### config.mk
export PLATFORM = ihp-sg13g2
export DESIGN_NAME = rca_pipe_tree
export DESIGN_NICKNAME = d
export VERILOG_FILES = /design/src/rtl/rca_pkg.sv /design/src/rtl/rca_adder.sv /design/src/rtl/rca_pipe_tree.sv
export SDC_FILE = /design/constraint.sdc
export NUM_CORES = 1
export LEC_CHECK = 0
export BUFFER_PORTS_ARGS = -buffer_cell sg13g2_buf_2
export CAP_MARGIN = 20
export CORE_AREA = 20 20 83 86
export DETAILED_ROUTE_END_ITERATION = 8
export DIE_AREA = 0 0 103 106
export MAX_ROUTING_LAYER = Metal4
export PLACE_DENSITY = 0.82
export SYNTH_ARGS = -nofsm -noshare
export SYNTH_HDL_FRONTEND = slang
export SYNTH_SLANG_ARGS = --single-unit
### constraint.sdc
create_clock -name clk -period 2.4 [get_ports clk]
set_input_delay 0.24 -clock clk [delete_from_list [all_inputs] [get_ports clk]]
set_output_delay 0.24 -clock clk [all_outputs]
set_load 0.02 [all_outputs]
### src/rtl/rca_pkg.sv
// Shared definitions for the pipelined multi-operand ripple-carry adder tree.
// Holds the tree-depth and per-level width helpers plus the result-mode
// constants used by the SAT parameter of rca_pipe_tree.
package rca_pkg;

  // Result modes for the SAT parameter.
  localparam int RCA_WRAP = 0;
  localparam int RCA_SAT  = 1;

  // Number of adder levels needed to reduce nops operands to one (log2).
  function automatic int levels_f(input int nops);
    int l;
    l = 0;
    for (int k = 0; k < 6; k++) begin
      if ((32'sd1 <<< k) < nops) begin
        l = k + 1;
      end else begin
        l = l;
      end
    end
    return l;
  endfunction

  // Width of a partial sum at tree level i: one carry bit gained per level.
  function automatic int lvl_w(input int w, input int i);
    return w + i + 1;
  endfunction

endpackage

### src/rtl/rca_adder.sv
// Parametrised N-bit ripple-carry adder.
// Ports:
//   a, b  in  N : addends
//   cin   in  1 : carry in
//   sum   out N : a + b + cin modulo 2^N
//   cout  out 1 : carry out of the most significant bit
// Each bit is a full-adder cell; the carry of each cell lives in its own
// generate scope so the chain is a set of distinct nets rather than one
// self-referencing vector.
module rca_adder #(
  parameter int N = 4
) (
  input  logic [N-1:0] a,
  input  logic [N-1:0] b,
  input  logic         cin,
  output logic [N-1:0] sum,
  output logic         cout
);

  for (genvar k = 0; k < N; k++) begin : g_fa
    logic ci;
    logic co;

    if (k == 0) begin : g_c0
      assign ci = cin;
    end else begin : g_cn
      assign ci = g_fa[k-1].co;
    end

    assign sum[k] = a[k] ^ b[k] ^ ci;
    assign co     = (a[k] & b[k]) | (ci & (a[k] ^ b[k]));
  end

  assign cout = g_fa[N-1].co;

endmodule

### src/rtl/rca_pipe_tree.sv
// Pipelined multi-operand unsigned adder tree with valid/ready handshake.
// Ports:
//   clk        in  1      : clock, rising edge
//   rst        in  1      : synchronous active-high reset
//   in_valid   in  1      : operand set on in_ops is valid
//   in_ready   out 1      : block accepts an operand set this cycle
//   in_ops     in  NOPS*W : operand k at bits [k*W +: W]
//   out_valid  out 1      : out_sum / out_ovf are valid
//   out_ready  in  1      : consumer takes the result this cycle
//   out_sum    out W      : sum, wrapped or clamped depending on SAT
//   out_ovf    out 1      : true sum exceeds 2^W-1
// Level i holds NOPS/2^(i+1) partial sums of width W+i+1. The last level
// registers the already wrapped/saturated result, so outputs come straight
// from flops and the latency stays at log2(NOPS) cycles.
module rca_pipe_tree
  import rca_pkg::*;
#(
  parameter int W    = 4,
  parameter int NOPS = 4,
  parameter int SAT  = 0
) (
  input  logic              clk,
  input  logic              rst,
  input  logic              in_valid,
  output logic              in_ready,
  input  logic [NOPS*W-1:0] in_ops,
  output logic              out_valid,
  input  logic              out_ready,
  output logic [W-1:0]      out_sum,
  output logic              out_ovf
);

  localparam int L = levels_f(NOPS);

  logic           stall;
  logic [L-1:0]   vld_in;
  logic [L-1:0]   valid_d;
  logic [L-1:0]   valid_q;
  logic [W+L-1:0] final_s;
  logic           ovf_s;
  logic [W-1:0]   out_sum_d;
  logic [W-1:0]   out_sum_q;
  logic           out_ovf_d;
  logic           out_ovf_q;

  // Global stall: the only thing that can block the pipe is a held result.
  always_comb begin
    stall    = valid_q[L-1] & ~out_ready;
    in_ready = ~stall;
  end

  // Valid bits shift one level per advancing edge; bubbles shift too.
  always_comb begin
    vld_in[0] = in_valid;
    for (int i = 1; i < L; i++) begin
      vld_in[i] = valid_q[i-1];
    end
    if (stall) begin
      valid_d = valid_q;
    end else begin
      valid_d = vld_in;
    end
  end

  // Valid-bit pipeline register.
  always_ff @(posedge clk) begin
    if (rst) begin
      valid_q <= '0;
    end else begin
      valid_q <= valid_d;
    end
  end

  for (genvar i = 0; i < L; i++) begin : g_lvl
    localparam int NN = NOPS >> (i + 1);
    localparam int WI = W + i;
    localparam int WO = lvl_w(W, i);

    // Packed operand pairs feeding this level; layout matches in_ops.
    logic [2*NN-1:0][WI-1:0] opnd;
    logic [NN-1:0][WO-1:0]   node_s;

    if (i == 0) begin : g_src
      assign opnd = in_ops;
    end else begin : g_src
      assign opnd = g_lvl[i-1].g_reg.sum_q;
    end

    for (genvar n = 0; n < NN; n++) begin : g_node
      logic [WI-1:0] s;
      logic          co;

      rca_adder #(
        .N(WI)
      ) u_add (
        .a   (opnd[2*n]),
        .b   (opnd[2*n+1]),
        .cin (1'b0),
        .sum (s),
        .cout(co)
      );

      // Carry out becomes the new MSB, so no width is lost in the tree.
      assign node_s[n] = {co, s};
    end

    if (i < L - 1) begin : g_reg
      logic [NN-1:0][WO-1:0] sum_q;
      logic [NN-1:0][WO-1:0] sum_d;

      // Partial sums load only when a valid set advances into this level.
      always_comb begin
        if (!stall && vld_in[i]) begin
          sum_d = node_s;
        end else begin
          sum_d = sum_q;
        end
      end

      // Partial-sum register for this level.
      always_ff @(posedge clk) begin
        if (rst) begin
          sum_q <= '0;
        end else begin
          sum_q <= sum_d;
        end
      end
    end else begin : g_out
      assign final_s = node_s[0];
    end
  end

  // Final stage: overflow is any bit above W; optionally clamp to all ones.
  always_comb begin
    ovf_s = |final_s[W+L-1:W];
    if (!stall && vld_in[L-1]) begin
      out_ovf_d = ovf_s;
      if ((SAT == RCA_SAT) && ovf_s) begin
        out_sum_d = '1;
      end else begin
        out_sum_d = final_s[W-1:0];
      end
    end else begin
      out_ovf_d = out_ovf_q;
      out_sum_d = out_sum_q;
    end
  end

  // Output register; holds steady while stalled.
  always_ff @(posedge clk) begin
    if (rst) begin
      out_sum_q <= '0;
      out_ovf_q <= 1'b0;
    end else begin
      out_sum_q <= out_sum_d;
      out_ovf_q <= out_ovf_d;
    end
  end

  assign out_valid = valid_q[L-1];
  assign out_sum   = out_sum_q;
  assign out_ovf   = out_ovf_q;

endmodule

# Word level (Yosys, flattened, before mapping)
# Cells that the tools add are included.
# word_totals
romBits	0
mem_count	0
latch_bits	0
elab_cells	68
out_inout_bits	7
ff_bits	17
mem_bits_rw	0
# classes
n_reduce_logical	4
n_addsub	0
shift	0
mux	0
n_div	0
magnitude_cmp	0
mul	0
eq_ne	0
bitwise_logic	59
# op_table
op	n
$and 1x1->1	24
$xor 1x1->1	23
$or 1x1->1	10
$logic_and 1x1->1	2
$not 1->1	2
$reduce_or 2->1	1
$logic_not 1->1	1

# Logic depth before layout (Yosys ltp)
# logic_depth
ltp_word	10
ltp_mapped	5
ltp_nobuf	5

# By module
# From an unflattened synthesis, not the netlist that was laid out.
# unflattened
hier_cells	164
hier_area_um2	2409.4
# modules_own_cells
module	instances	area_per_inst_um2	seq_area_each_um2	cells_per_inst
rca_pipe_tree	1	1455.1	832.8	78
rca_adder at g_lvl[0].g_node[0].u_add ...	2	241.3	0.0	22
rca_adder at g_lvl[1].g_node[0].u_add	1	471.7	0.0	42

# Worst setup path before layout
# No wires, ideal clock.
# synth_timing
path_kind	register to register
start	register valid_q[1]
end	register out_ovf_q (netlist: out_ovf)
setup_slack_ps	1540
synth_period_minus_slack_ps	860
setup_ps	138
stages_incl_launch_ff	6
arrival_ps	722
cell_sequence	dfrbpq_1 > nor2b_2 > inv_4 > nand2_2 > nor4_1 > a221oi_1
# synth_between
elab_chain_cells	3
# synth_lines
item	line_no	source
start, declared	rca_pipe_tree.sv:38	logic [L-1:0] valid_q;
start signal, assigned	rca_pipe_tree.sv:70	valid_q <= valid_d;
$and 1x1->1	rca_pipe_tree.sv:48	stall = valid_q[L-1] & ~out_ready;
$logic_not 1->1	rca_pipe_tree.sv:136	if (!stall && vld_in[L-1]) begin
$logic_and 1x1->1	rca_pipe_tree.sv:136	
end signal, assigned	rca_pipe_tree.sv:156	out_ovf_q <= out_ovf_d;
end, declared	rca_pipe_tree.sv:44	logic out_ovf_q;
# No other way between the ends.
# A chain may end at the register's enable or synchronous reset.

# Final worst setup path
# layout_timing
start	register valid_q[1]
end	output port in_ready
# layout_between
elab_chain_cells	2
# layout_lines
item	line_no	source
$and 1x1->1	rca_pipe_tree.sv:48	
$not 1->1	rca_pipe_tree.sv:49	in_ready = ~stall;
end, declared	rca_pipe_tree.sv:25	output logic in_ready,
# No other way between the ends.

==> results.md <==
Die:
- The die is 103 um wide.
- The initial utilization of the core area, before any placement, comes to 0.514.
- Row generation in the floorplan step produced 16 rows.
- Pin placement for this block handled 27 I/O pins.
- The die covers 10900 sq um.
- The number of tap cells added at floorplan is 0.
- From bottom edge to top edge, the die measures 106 um.
- The total area inside the core boundary comes to 3770 sq um.

Synthesis:
- Synthesis produced a netlist whose cell count is 128.
- The proportion of synthesized chip area in sequential cells is 0.429.
- The portion of synthesized cell area occupied by the leading cell type is 0.429.
- The synthesized design contains 17 register bits.
- In this run, distinct cell masters in the synthesized netlist total 26.
- Among all flip-flop cells after synthesis, the most frequent one is dfrbpq_1.
- In the post-synthesis netlist, the biggest area contributors are dfrbpq_1 43%, a21oi_1 8.0%, nand2_1 7.5%, xor2_1 6.7%, o21ai_1 4.7%.
- Of all cell types, the one taking the most synthesized area is dfrbpq_1.
- A synthesized cell averages 15.2 sq um.
- The synthesis warning total is 1.
- The mapped netlist covers 1940 sq um.

Routing:
- Detailed routing placed a total of 1590 um of wire on Metal3.
- The Metal2 routed wirelength after detailed routing is 1750 um.
- The first TritonRoute pass finished after 4 iterations.
- The via density per instance is 5.52.
- The first-iteration detailed-routing DRC count is 54.
- For this run, design rule violations remaining after detail routing come to 0.
- The total Metal4 wirelength after detailed routing is 73 um.
- Detailed routing inserted a total of 988 vias.
- The post-route antenna net violation count is 0.
- Dividing the detail-routed wire length by the instance count gives 19.1 um.
- For this block, the routed nets add up to 3420 um of wire.

CTS:
- The maximum count of clock buffers along a single path is 2.
- The number of buffers inserted by post-CTS setup repair is 0.
- The number of hold buffers added after CTS was 0.
- The clock-pin slew reported for the worst setup and hold paths after clock tree synthesis is 0.06 ns.
- TritonCTS built the clock tree.
- The number of resized instances in the post-cts repair step is 0.
- The clock latency at the later pin of the worst-skew pair is 0.19 ns.
- For this design, the sink count on the clock tree is 17.
- The root buffer cell chosen for the clock tree is buf_2.
- The clock tree synthesis step divided the H-tree into 2 levels.
- TritonCTS created 5 clock buffers.

Min path:
- The class of the tightest hold or removal check is primary input to flip-flop.

GRT:
- The number of global-route vias before repair was 1055.
- The initial antenna violation count came to 0.
- Entering global routing, the biggest net connects 9 pins.
- The leftover overflow at the end of global routing is 0.
- The global-route wire length before repair is 5790 um.
- The global-route usage over all layers is 0.0675.

Pwr:
- Summed over all nets, the switching power comes to 0.000129 W.
- The switching power share of the total is 0.207.
- Of the total power, the clock network draws 0.179.
- The analysis attributes to cell leakage a power of 96.5 nW.
- The share of total power dissipated in combinational logic is 0.152.
- Total power for the finished layout comes to 0.000623 W.
- The power density over the cells is 265 nW/um^2.
- VDD sags by at most 0.00267 V.
- The internal power of the cells totals 0.000494 W.
- The share of total power dissipated in sequential elements is 0.669.

Timing:
- The actual transition at the worst max-transition pin is 0.192 ns.
- Setup repair after global routing left no endpoint under its margin.
- The count of endpoints failing hold in the final timing report is 0.
- The final count of negative-setup-slack endpoints is 0.
- The number of max-fanout violations in the final report is 0.
- Of the available clock period, the critical path in the final layout requires 0.419.
- The worst path meets setup with 1.39 ns of slack.
- The tightest slew margin relative to the limit is 0.923.
- The total count of max-transition violations in the final report came to 0.
- The clock skew is 0.00487 ns.
- The fmax is 995 MHz.
- The final sum of negative setup slack is 0 ns.
- Subtracting the final worst setup slack from the clock period gives 1.01 ns.

Run:
- Across the run, the number of max-cap violations was 0.

Finish:
- The number of non-filler instances in the completed layout is 179.
- The share of final-layout standard cells stronger than drive strength 1 is 0.218.
- The repair_antennas step left the layout with diodes totalling 0.
- In the layout the commonest cells are 31 x buf_2, 20 x nand2_1, 17 x a21oi_1, 17 x dfrbpq_1, 17 x tiehi.
- Leaving out fill and tap cells, the most frequent cell in the layout is buf_2.
- The final layout net count is 198.
- The layout-stage area growth over the synthesis result is 21.3%.

Critical path:
- The category of the worst setup path launch point is a flip-flop.
- Data on the critical path is required at its endpoint by 2.16 ns.
- The startpoint-to-endpoint class of the critical path is flip-flop to primary output.
- The worst setup path is captured at a primary output.
- The arrival time at the worst endpoint is 0.77 ns.
- In this run the worst path has a maximum fanout of 7.

Outcome:
- The run finished with clean final reports.

Placed design:
- Timing analysis after detailed placement gives a worst setup slack of 1.35 ns.
- The instance count after placement with tap cells included is 171.
- At the end of routability-driven placement, the weighted congestion stood at 0.686.
- The number of I/O port buffers is 26.
- Detailed placement finished with a half-perimeter wire length of 2830 um.
-- synth_stat cells (4+ instances only) --
cell and n:
nand3_1 6, o21ai_1 10, a21oi_1 17, inv_1 4, or3_1 5, nand2_1 20
dfrbpq_1 17, nor2_1 6, xor2_1 9, xnor2_1 6, or2_1 5
-- power by group through the flow --
| stage | clock network [W] | logic [W] | registers, W |
|---|---|---|---|
| floorplan | 0 | 0.0000592 | 0.000424 |
| global placement | 0 | 0.0000913 | 0.000422 |
| detailed placement | 0 | 0.0000942 | 0.000423 |
| CTS | 0.000115 | 0.0000945 | 0.000417 |
| global route | 0.000130 | 0.000106 | 0.000418 |
| finish | 0.000111 | 0.0000946 | 0.000417 |
-- per-layer routing --
layer,GRT usage,share of wire
Metal2,0.121,0.51
Metal3,0.0774,0.47
Metal5,-,0
Metal4,0,0.021
-- cell type report --
type / instances / area, sq um
flip-flops and latches: 17 / 833
clock inverters: 3 / 16.3
tie cells: 17 / 123
clock buffers: 5 / 45.4
multi-input cells: 103 / 1050
repair buffers: 29 / 258
inverters: 5 / 32.7
fillers: 215 / 1420
-- flip-flops by register name, indices dropped and copies added, names as in the netlist --
register	cells
g_lvl.g_reg.sum_q	10
out_sum	4
valid_q	2
out_ovf	1
-- kinds of logic (layout without fill, tap and decap cells) --
kind of cell	after synthesis	after routing	synth area share
and+or+nand+nor	57	57	0.276
AOI/OAI and AO/OA	31	31	0.151
DFF	17	17	0.429
xor gates and xnor gates	15	15	0.112
buffers and inverters	7	42	0.0281
other	1	17	0.00374
-- through the flow --
stage | utilization | hold slack (ns) | instance area [sq um]
2_1_floorplan | - | 0.296 | 2060
3_3_place_gp | 0.607 | 0.280 | 2290
3_5_place_dp | 0.607 | 0.284 | 2290
4_1_cts | 0.624 | 0.216 | 2350
5_1_grt | 0.624 | 0.203 | 2350
6_report | 0.624 | 0.224 | 2350
-- worst max-delay path: stages, from the launching register on --
cell and delay (ns):
dfrbpq_1 0.19, nor2b_2 0.22, inv_4 0.07, buf_2 0.10
-- final timing paths --
path / from / end / slack (ns) / cells past startpoint
max: valid_q[1] / in_ready / 1.39 / 3
min: rst / out_sum[2] / 0.22 / 2
max reg2reg: valid_q[1] / g_lvl[0].g_reg.sum_q[8] / 1.41 / 5
min reg2reg: out_sum[2] / out_sum[2] / 0.30 / 2
(Power assumes the default switching activity.)
